## src/rtl/serial_transmitter_if.sv

```systemverilog
// Parallel-load / serial-out port bundle for serial_transmitter.
// The master side is the microprocessor bus; the slave side is the transmitter.
interface serial_transmitter_if;
    logic [7:0] data_in;
    logic       load;
    logic       transmit_enable;
    logic       data_out;
    logic       character_sent;
    logic       busy;
    logic       buffer_full;

    modport master (
        output data_in, load, transmit_enable,
        input  data_out, character_sent, busy, buffer_full
    );

    modport slave (
        input  data_in, load, transmit_enable,
        output data_out, character_sent, busy, buffer_full
    );
endinterface

```

## src/rtl/serial_transmitter.sv

```systemverilog
// Buffered serial transmitter: 10-bit frames (start 0, 8 data LSB-first, stop 1),
// each bit held BIT_TICKS clocks, with back-to-back chaining from a holding buffer.
module serial_transmitter #(
    parameter int unsigned BIT_TICKS = 16
) (
    input  logic                 clk,
    input  logic                 rst,
    serial_transmitter_if.slave  bus
);
    typedef enum logic [1:0] {IDLE, START, DATA, STOP} state_e;

    state_e     state_q, state_d;
    logic [7:0] tick_q, tick_d;
    logic [2:0] bit_q, bit_d;
    logic [7:0] shift_q, shift_d;
    logic [7:0] buf_q, buf_d;
    logic       full_q, full_d;
    logic       data_out_q, data_out_d;
    logic       sent_q, sent_d;
    logic       busy_q, busy_d;
    logic       last_tick;
    logic       transfer;

    assign last_tick = (tick_q == 8'(BIT_TICKS - 1));
    assign transfer  = full_q && bus.transmit_enable &&
                       ((state_q == IDLE) || ((state_q == STOP) && last_tick));

    always_comb begin
        state_d    = state_q;
        tick_d     = tick_q;
        bit_d      = bit_q;
        shift_d    = shift_q;
        buf_d      = buf_q;
        full_d     = full_q;
        data_out_d = data_out_q;
        sent_d     = 1'b0;

        case (state_q)
            IDLE: begin
                tick_d     = '0;
                bit_d      = '0;
                data_out_d = 1'b1;
            end
            START: begin
                if (last_tick) begin
                    tick_d     = '0;
                    state_d    = DATA;
                    data_out_d = shift_q[0];
                end else begin
                    tick_d = tick_q + 8'd1;
                end
            end
            DATA: begin
                if (last_tick) begin
                    tick_d = '0;
                    if (bit_q == 3'd7) begin
                        bit_d      = '0;
                        state_d    = STOP;
                        data_out_d = 1'b1;
                    end else begin
                        // Shift now so the next bit to drive always sits at shift_q[0].
                        bit_d      = bit_q + 3'd1;
                        shift_d    = {1'b0, shift_q[7:1]};
                        data_out_d = shift_q[1];
                    end
                end else begin
                    tick_d = tick_q + 8'd1;
                end
            end
            STOP: begin
                if (last_tick) begin
                    tick_d     = '0;
                    sent_d     = 1'b1;
                    state_d    = IDLE;
                    data_out_d = 1'b1;
                end else begin
                    tick_d = tick_q + 8'd1;
                end
            end
            default: state_d = IDLE;
        endcase

        // A transfer overrides the STOP->IDLE exit so frames chain with no idle gap.
        if (transfer) begin
            state_d    = START;
            tick_d     = '0;
            bit_d      = '0;
            shift_d    = buf_q;
            data_out_d = 1'b0;
            full_d     = 1'b0;
        end

        if (bus.load) begin
            buf_d  = bus.data_in;
            full_d = 1'b1;
        end

        busy_d = (state_d != IDLE);
    end

    always_ff @(posedge clk or posedge rst) begin
        if (rst) begin
            state_q    <= IDLE;
            tick_q     <= '0;
            bit_q      <= '0;
            shift_q    <= '0;
            buf_q      <= '0;
            full_q     <= 1'b0;
            data_out_q <= 1'b1;
            sent_q     <= 1'b0;
            busy_q     <= 1'b0;
        end else begin
            state_q    <= state_d;
            tick_q     <= tick_d;
            bit_q      <= bit_d;
            shift_q    <= shift_d;
            buf_q      <= buf_d;
            full_q     <= full_d;
            data_out_q <= data_out_d;
            sent_q     <= sent_d;
            busy_q     <= busy_d;
        end
    end

    assign bus.data_out       = data_out_q;
    assign bus.character_sent = sent_q;
    assign bus.busy           = busy_q;
    assign bus.buffer_full    = full_q;
endmodule

```

## src/flat_wrapper.sv

```systemverilog
// flat-port wrapper written by rule: the top's interface ports become plain ports
module serial_transmitter_flat 
#(
    parameter int unsigned BIT_TICKS = 16
)
  (clk, rst, bus_data_in, bus_load, bus_transmit_enable, bus_data_out, bus_character_sent, bus_busy, bus_buffer_full);
  serial_transmitter_if bus_i ();
  input  logic clk;
  input  logic rst;
  input wire logic [$bits(bus_i.data_in)-1:0] bus_data_in;
  input wire logic [$bits(bus_i.load)-1:0] bus_load;
  input wire logic [$bits(bus_i.transmit_enable)-1:0] bus_transmit_enable;
  output wire logic [$bits(bus_i.data_out)-1:0] bus_data_out;
  output wire logic [$bits(bus_i.character_sent)-1:0] bus_character_sent;
  output wire logic [$bits(bus_i.busy)-1:0] bus_busy;
  output wire logic [$bits(bus_i.buffer_full)-1:0] bus_buffer_full;
  assign bus_i.data_in = bus_data_in;
  assign bus_i.load = bus_load;
  assign bus_i.transmit_enable = bus_transmit_enable;
  assign bus_data_out = bus_i.data_out;
  assign bus_character_sent = bus_i.character_sent;
  assign bus_busy = bus_i.busy;
  assign bus_buffer_full = bus_i.buffer_full;
  serial_transmitter #(.BIT_TICKS(BIT_TICKS)) u_core (.clk(clk), .rst(rst), .bus(bus_i));
endmodule
```

## config.mk

```make
export PLATFORM = ihp-sg13g2
export DESIGN_NAME = serial_transmitter_flat
export DESIGN_NICKNAME = d
export VERILOG_FILES = /design/src/rtl/serial_transmitter_if.sv /design/src/rtl/serial_transmitter.sv /design/src/flat_wrapper.sv
export SDC_FILE = /design/constraint.sdc
export NUM_CORES = 1
export LEC_CHECK = 0
export BUFFER_PORTS_ARGS = -buffer_cell sg13g2_buf_2
export CORE_MARGIN = 22
export CORE_UTILIZATION = 52
export DETAILED_ROUTE_END_ITERATION = 12
export GPL_ROUTABILITY_DRIVEN = 0
export PLACE_DENSITY = 0.74
export REMOVE_ABC_BUFFERS = 1
export SYNTH_ARGS = -nofsm -noshare
export SYNTH_HDL_FRONTEND = slang
export SYNTH_SLANG_ARGS = --single-unit
```

## constraint.sdc

```tcl
create_clock -name clk -period 1.2 [get_ports clk]
set_clock_uncertainty 0.15 [all_clocks]
set_input_delay 0.18 -clock clk [delete_from_list [all_inputs] [get_ports clk]]
set_output_delay 0.18 -clock clk [all_outputs]
set_load 0.02 [all_outputs]
```

==> key figures, run 1 <==
Run status
  – Status: finished, violations left
  – Failing checks: setup timing

Worst setup path
  – WP data required: 1.15 ns
  – Worst flop-to-flop path startpoint: u_core.tick_q[0]
  – Startpoint types: flip-flop
  – CP arrival: 1.22 ns
  – Crit. Startpoint: u_core.tick_q[0]
  – CP Max Fanout: 8
  – Worst setup path class: reg2reg
  – CP endpoint kind: flip-flop

GRT
  – First-pass GRT wire length: 7.502 mm
  – Pin count of the biggest net entering global routing: 9
  – Initial antenna violation count: 0
  – Total grt overflow: 0
  – Global-route usage over all layers: 4.905%
  – Vias in the first global route: 1260

Synthesis
  – Mux contribution to synthesized area: 14.92%
  – Distinct cells, synth: 25
  – Simple-Gate Fraction of Synth Area: 14.92%
  – Seq/Total Area, Yosys: 57.78%
  – Ys flop type: dfrbpq_1
  – Synth warnings: 1
  – Area leader, netlist: dfrbpq_1
  – Flops & latches, synth: 33
  – Cell with the most instances after synthesis: dfrbpq_1
  – XOR/XNOR share of the synthesized area: 3.632%
  – Synthesized area: 2798 um^2
  – Post-synth top area share: 57.78%
  – Post-Synthesis Cells: 135
  – Avg Synthesized Cell Area: 20.72 um^2
  – Compound-cell area share of the yosys netlist: 5.768%
  – Top post-synthesis cells by area: dfrbpq_1 (58%), mux2_1 (15%), nor2_1 (3.1%)
  – Post-synth top cells: dfrbpq_1 (33), mux2_1 (23), nor2_1 (12)
  – Main combinational cell family by area after synthesis: simple AND/OR/NAND/NOR gates

Layout
  – Post-Layout Cell Count: 211
  – Fraction of layout cells with a size suffix above 1: 21.33%
  – Final nets: 218
  – Fillcell total: 238
  – Final Core Density: 68.42%
  – N_diodes: 0
  – Area delta synth->final: 28.15%

Pwr
  – Max rail drop VDD: 10750 uV
  – Leakage: 127.1 nW
  – Pwr dens: 913.8 nW/um^2

Placed design
  – DP Cell Count: 176
  – Post-DP HPWL: 3.316 mm
  – Port Buffers: 15

Clock tree
  – H-Tree Depth: 3
  – Buffers from clock root to sink, at most: 2
  – Cts bufs inserted: 9
  – Clock Sinks: 33
  – Clock-pin transition on the worst setup and hold timing paths: 0.04 ns
  – Clock Latency Late Sink: 0.22 ns
  – Clock Root Buffer: buf_4
  – CTS tree: built

Timing
  – Max-fanout violation count: 0
  – Final setup fails: 10
  – Final Hold Fails: 0
  – Final slew viol count: 0
  – Period utilization: 106.2%
  – Max-slew headroom: 91.59%
  – RSZ-0062 raised after global routing: true
  – Worst Tran Pin Value: 0.2108 ns
  – Max Freq: 0.7850 GHz
  – Tmin final: 1.274 ns
  – Worst setup margin: -0.07388 ns

Detailed routing
  – Routed vias/inst: 5.938
  – Drt first pass iters: 4
  – WL final: 4.892 mm
  – Via count: 1253
  – # DRC: 0
  – Metal3 routed WL: 2.000 mm
  – Routed wire per std cell: 23.18 um
  – Antenna Nets Post-Route: 0
  – Metal4 WL: 255 um
  – Initial drt markers: 89
  – Metal2 wire length: 2.637 mm

Die
  – I/O Pins: 16
  – Die H: 117.4 um
  – Full die area: 13770 um^2
  – Initial Utilization: 53.39%
  – Rows: 19
  – Core box area: 5240 um^2
  – Inserted tap cell count: 0
  – Die Wd: 117.4 um

Hold path
  – Worst min path class: in2reg
  – Worst hold start: bus_load

Flow run
  – Max-cap viol count: 0
## path summary, 6_finish.rpt
path	end	slack, ns	cells past startpoint
max in group asynchronous	u_core.buf_q[5]	0.47	3
hold reg to reg	u_core.buf_q[7]	0.17	1
setup / recovery	u_core.shift_q[2]	-0.07	6
hold / removal	u_core.buf_q[3]	0.06	2
min in group asynchronous	u_core.tick_q[3]	0.15	2
setup reg to reg	u_core.shift_q[2]	-0.07	6
## critical path, cell delays in order, from the launching register on
cell and delay, ns:
dfrbpq_2 0.19, and4_2 0.21, buf_2 0.09, nand4_1 0.11
buf_4 0.13, mux2_1 0.14, mux2_1 0.13
## stage by stage
step / total power [mW] / instance area (um^2) / hold slack [ns] / setup WS (ns) / TNS (ns)
floorplan: 2.435 / 2736 / 0.1274 / -0.2652 / -2.365
global placement: 2.635 / 3130 / 0.1584 / 0.006060 / 0
detailed placement: 2.664 / 3130 / 0.1617 / -0.05841 / -0.4207
CTS: 3.249 / 3451 / 0.001269 / -0.03259 / -0.1872
global route: 3.432 / 3585 / 0.05231 / -0.1378 / -1.306
finish: 3.276 / 3585 / 0.06206 / -0.07388 / -0.3444
## registers in the layout, summed over array words and instances (netlist names)
name / cells
u_core.buf_q: 8
u_core.shift_q: 8
u_core.tick_q: 8
u_core.bit_q: 3
u_core.state_q: 2
u_core.bus.buffer_full: 1
u_core.bus.busy: 1
u_core.bus.character_sent: 1
u_core.bus.data_out: 1
## cell usage in the layout, fill, tap and decap left out, types with 4 or more instances in the layout
cell type	netlist	layout
nor4_2	1	4
dlygate4sd3_1	0	9
nand2_1	6	5
mux2_1	23	23
nand3_1	7	7
inv_1	4	11
buf_1	4	32
buf_4	1	11
xor2_1	5	5
buf_2	2	24
dfrbpq_1	33	31
o21ai_1	6	6
nor2_1	12	12
## metal layers
layer   vias up  GRT usage (%)  share of wire, %
Metal5        -              0                 0
Metal4        0        0.03460               5.2
Metal3       47          7.545                41
Metal2      556          12.70                54
Metal1      650              -                 -
## where the power goes
group	internal (mW)	total, mW	switching, mW
registers	1.88	1.99	0.107
logic	0.380	0.730	0.349
clock network	0.292	0.561	0.269
total	2.55	3.28	0.726
## cells by family (layout without fill, tap and decap cells)
logic type | count (synthesis) | in the layout
compound gates | 16 | 16
xor+xnor | 7 | 7
flops | 33 | 33
simple gates | 45 | 45
mux | 23 | 23
buf+inv | 11 | 87
## final cells by class
| class | count | area [um^2] | share of cell area, % |
|---|---|---|---|
| sequential | 33 | 1620 | 45.19 |
| multi-input combinational | 91 | 1149 | 32.03 |
| timing repair buffer | 67 | 626.0 | 17.46 |
| clock buffer | 9 | 130.6 | 3.644 |
| clock inverter | 7 | 38.10 | 1.063 |
| inverter | 4 | 21.77 | 0.6073 |
## what timing repair did
action	in CTS	in global routing
hold buffers	7	2
pin swaps	4	10
resized for setup	1	15
setup buffers	5	7
endpoints found under the setup margin	11	14
hold endpoints to repair	7	2
Power figures use the tool's default switching activity.
==> run 2, diff against run 1 <==
- ABC_AREA: unset -> 1
==> run 2 against run 1 <==
Effect of this change:
- the run still ends with setup timing unresolved
- routed wire length rose by 1.6%
- combinational power decreased by 89%
- first-iteration DRC count is 2.2% lower
- critical path type unchanged
- largest cell class unchanged
==> key figures, run 2 <==
Run status
  – Status: finished, violations left
  – Failing checks: setup timing

Die
  – Core box area: 5309 um^2
  – I/O Pins: 16
  – Rows: 19
  – Initial Utilization: 53.69%
  – Die H: 118.0 um
  – Full die area: 13930 um^2
  – Inserted tap cell count: 0
  – Die Wd: 118.0 um

Layout
  – Area delta synth->final: 28.45%
  – Final Core Density: 68.97%
  – Fraction of layout cells with a size suffix above 1: 20.91%
  – Final nets: 270
  – N_diodes: 0
  – Register area: 1620 um^2
  – Post-Layout Cell Count: 263
  – Area of the multi-input gates: 1063 um^2
  – Most common cell after layout, fill and taps aside: nand2_1
  – Biggest regs: u_core.buf_q x8, u_core.shift_q x8, u_core.tick_q x8
  – Most frequent cells in the layout: nand2_1 (40), inv_1 (33), buf_1 (32)
  – Fillcell total: 277

GRT
  – Pin count of the biggest net entering global routing: 9
  – Total grt overflow: 0
  – First-pass GRT wire length: 8.078 mm
  – Global-route usage over all layers: 5.261%
  – Vias in the first global route: 1374
  – Initial antenna violation count: 0

Synthesis
  – Post-Synthesis Cells: 187
  – Top post-synthesis cells by area: dfrbpq_1 (57%), nand2_1 (12%), inv_1 (5.3%)
  – Post-synth top area share: 56.72%
  – Synth warnings: 1
  – Flops & latches, synth: 33
  – Distinct cells, synth: 21
  – Seq/Total Area, Yosys: 56.72%
  – Post-synth top cells: nand2_1 (48), dfrbpq_1 (33), inv_1 (28)
  – Avg Synthesized Cell Area: 15.24 um^2
  – Ys flop type: dfrbpq_1
  – Synthesized area: 2850 um^2
  – Area leader, netlist: dfrbpq_1
  – Cell with the most instances after synthesis: nand2_1

Worst setup path
  – WP data required: 1.15 ns
  – CP Max Fanout: 7
  – Startpoint types: flip-flop
  – CP endpoint kind: flip-flop
  – CP arrival: 1.21 ns
  – Worst setup path class: reg2reg

Clock tree
  – Buffers from clock root to sink, at most: 2
  – Clock Latency Late Sink: 0.22 ns
  – CTS tree: built
  – Cts bufs inserted: 9
  – Clock Sinks: 33
  – Clock Root Buffer: buf_4
  – H-Tree Depth: 3
  – Clock-pin transition on the worst setup and hold timing paths: 0.04 ns

Timing
  – Max-fanout violation count: 0
  – Final setup fails: 12
  – Final Hold Fails: 0
  – Final slew viol count: 0
  – Max-slew headroom: 91.68%
  – Tmin final: 1.253 ns
  – Max Freq: 0.7980 GHz
  – Final Hold Slack: 0.009296 ns
  – Worst setup margin: -0.05316 ns
  – Period utilization: 104.4%
  – Worst Tran Pin Value: 0.2087 ns
  – RSZ-0062 raised after global routing: true

Pwr
  – Leakage: 122.4 nW
  – Pwr dens: 571.3 nW/um^2
  – Max rail drop VDD: 5283 uV

Placed design
  – DP Worst Slack: 0.009011 ns
  – Post-DP HPWL: 3.704 mm
  – Port Buffers: 15
  – DP Cell Count: 228

Detailed routing
  – Initial drt markers: 87
  – Drt first pass iters: 4
  – Routed vias/inst: 5.373
  – # DRC: 0
  – Via count: 1413
  – Antenna Nets Post-Route: 0
  – Routed wire per std cell: 18.89 um
  – WL final: 4.968 mm

Hold path
  – Worst min path class: in2reg

Flow run
  – Max-cap viol count: 0
## run 2: changes by cell type after synthesis, moves of 4 or more
cell / previous run / this run
nand3_1: 7 / 11
nand2_1: 6 / 48
nand4_1: 3 / 7
nor3_1: 3 / 8
nor4_1: 4 / 0
o21ai_1: 6 / 11
nor2_1: 12 / 17
mux2_1: 23 / 1
xor2_1: 5 / 0
inv_1: 4 / 28
## run 2: worst max-delay path, cell delays in order (launching register included)
cell	delay (ns)
dfrbpq_2	0.19
nand2_2	0.06
nor3_2	0.13
buf_1	0.11
nand2_2	0.05
nand2_2	0.04
buf_2	0.09
buf_8	0.08
nand4_1	0.11
nand2_1	0.07
nand2_1	0.05
## run 2: final cells by class
class | instances | share of cell area (%)
clock inverter | 7 | 1.041
sequential | 33 | 44.25
timing repair buffer | 64 | 17.54
inverter | 29 | 4.559
multi-input combinational | 121 | 29.04
clock buffer | 9 | 3.568
## run 2: timing repair
action / 4_1_cts / 5_1_grt
setup buffers: 9 / 5
hold buffers: 7 / 0
setup endpoints to repair: 6 / 15
resized for setup: 3 / 17
pin swaps: 1 / 7
endpoints found under the hold margin: 7 / 0
## run 2: cells by family after synthesis
| group | share of synthesized area, % |
|---|---|
| muxes | 0.6365 |
| buffers and inverters | 7.129 |
| AOI/OAI and AO/OA | 5.600 |
| DFF | 56.72 |
| xor gates and xnor gates | 0.5092 |
| and+or+nand+nor | 29.41 |
## run 2: power by group
part	internal, mW	switching, mW
registers	1.46	0.00361
clock network	0.292	0.262
logic	0.0370	0.0397
total	1.79	0.306
## run 2: through the flow
stage | area [um^2] | setup TNS [ns] | total power, mW
after CTS | 3567 | -0.005399 | 2.104
final | 3661 | -0.3699 | 2.092
after floorplan | 2807 | -2.772 | 1.503
after global routing | 3661 | -1.816 | 2.155
after global placement | 3211 | 0 | 1.534
after detailed placement | 3211 | 0 | 1.537
## run 2: worst paths after layout
kind | start | end | slack (ns) | cells after the start
min | bus_data_in[7] | u_core.buf_q[7] | 0.009 | 2
min in group asynchronous | rst | u_core.shift_q[2] | 0.12 | 3
max in group asynchronous | rst | u_core.tick_q[7] | 0.52 | 4
min reg2reg | u_core.buf_q[7] | u_core.shift_q[7] | 0.14 | 2
max reg2reg | u_core.tick_q[1] | u_core.shift_q[1] | -0.05 | 10
max | u_core.tick_q[1] | u_core.shift_q[1] | -0.05 | 10
## run 2: routing by layer
metal   GRT usage [%]  routed length, um  up-vias
Metal1              -                  -      771
Metal2          14.76               2969      617
Metal3          7.181               1899       25
Metal4         0.1034                 99        0
Metal5              0                  0        -
==> run 3, diff against run 2 <==
- ABC_AREA: 1 -> unset
- CORE_ASPECT_RATIO: unset -> 0.5
- CORE_UTILIZATION: 52 -> 25
- PLACE_DENSITY: 0.74 -> 0.39
==> run 3 against run 2 <==
Effect of this change:
- the flow still finishes with violations (setup timing)
- worst setup slack better by 0.040 ns
- routed wire length fell by 5.5%
- hold slack gained 0.031 ns
- first-iteration DRC count shrank 66%
- sequential share of layout area increased by 2.7 points
- highest routed layer unchanged
==> key figures, run 3 (synthesized netlist as in run 1, its figures left out) <==
Timing
  – Max-slew headroom: 91.31%
  – Fin Setup TNS: -0.07046 ns
  – RSZ-0062 raised after global routing: true
  – Max Freq: 0.8243 GHz
  – Period utilization: 101.1%
  – Max-fanout violation count: 0
  – Final setup fails: 6
  – Tmin final: 1.213 ns
  – Worst Tran Pin Value: 0.2179 ns
  – Worst setup margin: -0.01309 ns
  – Final Hold Fails: 0
  – Final slew viol count: 0

Die
  – I/O Pins: 16
  – Die Wd: 193.6 um
  – Rows: 19
  – Initial Utilization: 26.10%
  – Inserted tap cell count: 0
  – Die H: 118.8 um
  – Full die area: 23000 um^2
  – Core box area: 10720 um^2

Worst setup path
  – WP data required: 1.10 ns
  – CP endpoint kind: flip-flop
  – CP arrival: 1.12 ns
  – Worst flop-to-flop path startpoint: u_core.tick_q[4]
  – Startpoint types: flip-flop
  – Cells on worst reg2reg path: 5
  – CP Max Fanout: 7
  – Worst setup path class: reg2reg
  – Crit. Startpoint: u_core.tick_q[4]

Layout
  – Area delta synth->final: 23.54%
  – Most common cell after layout, fill and taps aside: dfrbpq_1
  – Final nets: 201
  – Most frequent cells in the layout: dfrbpq_1 (30), buf_1 (26), mux2_1 (23)
  – N_diodes: 0
  – Area of the multi-input gates: 1139 um^2
  – Fraction of layout cells with a size suffix above 1: 21.65%
  – Register area: 1622 um^2
  – Final Core Density: 32.24%
  – Fillcell total: 706
  – Biggest regs: u_core.buf_q x8, u_core.shift_q x8, u_core.tick_q x8

Pwr
  – Total power: 3.550 mW
  – Leakage: 471.1 nW
  – Max rail drop VDD: 5524 uV
  – Pwr dens: 1027 nW/um^2

Detailed routing
  – # DRC: 0
  – Via count: 1118
  – Drt first pass iters: 4
  – Initial drt markers: 30
  – Routed wire per std cell: 24.20 um
  – Metal2 wire length: 2.536 mm
  – WL final: 4.695 mm
  – Routed vias/inst: 5.763
  – Antenna Nets Post-Route: 0
  – Metal3 routed WL: 2.131 mm
  – Uppermost layer routed: Metal4
  – Metal4 WL: 27 um

GRT
  – Global-route usage over all layers: 3.014%
  – Total grt overflow: 0
  – Initial antenna violation count: 0
  – Pin count of the biggest net entering global routing: 9
  – Vias in the first global route: 1214
  – First-pass GRT wire length: 7.437 mm

Hold path
  – Worst min path class: in2reg
  – Hold Crit Depth: 3
  – Worst hold start: bus_transmit_enable

Clock tree
  – Clock Sinks: 33
  – CTS tree: built
  – Cts bufs inserted: 9
  – Clock-pin transition on the worst setup and hold timing paths: 0.03 ns
  – Clock Latency Late Sink: 0.17 ns
  – Buffers from clock root to sink, at most: 2
  – H-Tree Depth: 3
  – Clock Root Buffer: buf_8

Flow run
  – Max-cap viol count: 0

Run status
  – Status: finished, violations left
  – Failing checks: setup timing

Placed design
  – Post-DP HPWL: 3.464 mm
  – Port Buffers: 15
## run 3: path summary, 6_finish.rpt
| check | to | slack (ns) |
|---|---|---|
| worst max-delay path | u_core.shift_q[6] | -0.01 |
| worst min-delay path | u_core.bus.busy | 0.04 |
| worst max register to register | u_core.shift_q[6] | -0.01 |
| worst min register to register | u_core.shift_q[0] | 0.16 |
| max in group asynchronous | u_core.bus.buffer_full | 0.41 |
| min in group asynchronous | u_core.bus.character_sent | 0.20 |
## run 3: power by group
group / total, mW / switching [mW] / internal [mW]
sequential: 1.98 / 0.105 / 1.88
clock: 0.896 / 0.329 / 0.567
combinational: 0.670 / 0.318 / 0.352
total: 3.55 / 0.751 / 2.80
## run 3: critical path: stages, from the launching register on
cell	delay, ns
dfrbpq_2	0.18
nor4_2	0.22
and4_1	0.20
o21ai_1	0.09
buf_4	0.12
mux2_1	0.13
## run 3: timing repair
item                       in CTS  in global routing
setup buffers                   1                  3
pin swaps                       3                  3
setup endpoints to repair      12                 14
hold buffers                    0                  0
hold endpoints to repair        0                  0
gates resized for setup         1                 10
## run 3: metrics by stage
| step | hold slack (ns) | setup WS [ns] | std cells | instance area (um^2) |
|---|---|---|---|---|
| 5_1_grt | 0.02785 | -0.1167 | 194 | 3456 |
| 6_report | 0.04031 | -0.01309 | 194 | 3456 |
| 3_5_place_dp | 0.1577 | -0.04496 | 174 | 3124 |
| 3_3_place_gp | 0.1551 | -0.03506 | 174 | 3124 |
| 2_1_floorplan | 0.1274 | -0.2652 | 128 | 2736 |
| 4_1_cts | 0.02626 | -0.03982 | 191 | 3384 |
## run 3: per-layer routing
| metal | global-route usage (%) | vias to the layer above |
|---|---|---|
| Metal1 | - | 621 |
| Metal2 | 7.233 | 486 |
| Metal3 | 5.065 | 11 |
| Metal4 | 0 | 0 |
| Metal5 | 0 | - |
## run 3: area by class of cell
cell class	count	share of cell area, %
clock buffer	9	6.142
multi-input combinational	91	32.97
timing repair buffer	50	12.23
clock inverter	7	1.102
inverter	4	0.6299
sequential	33	46.93
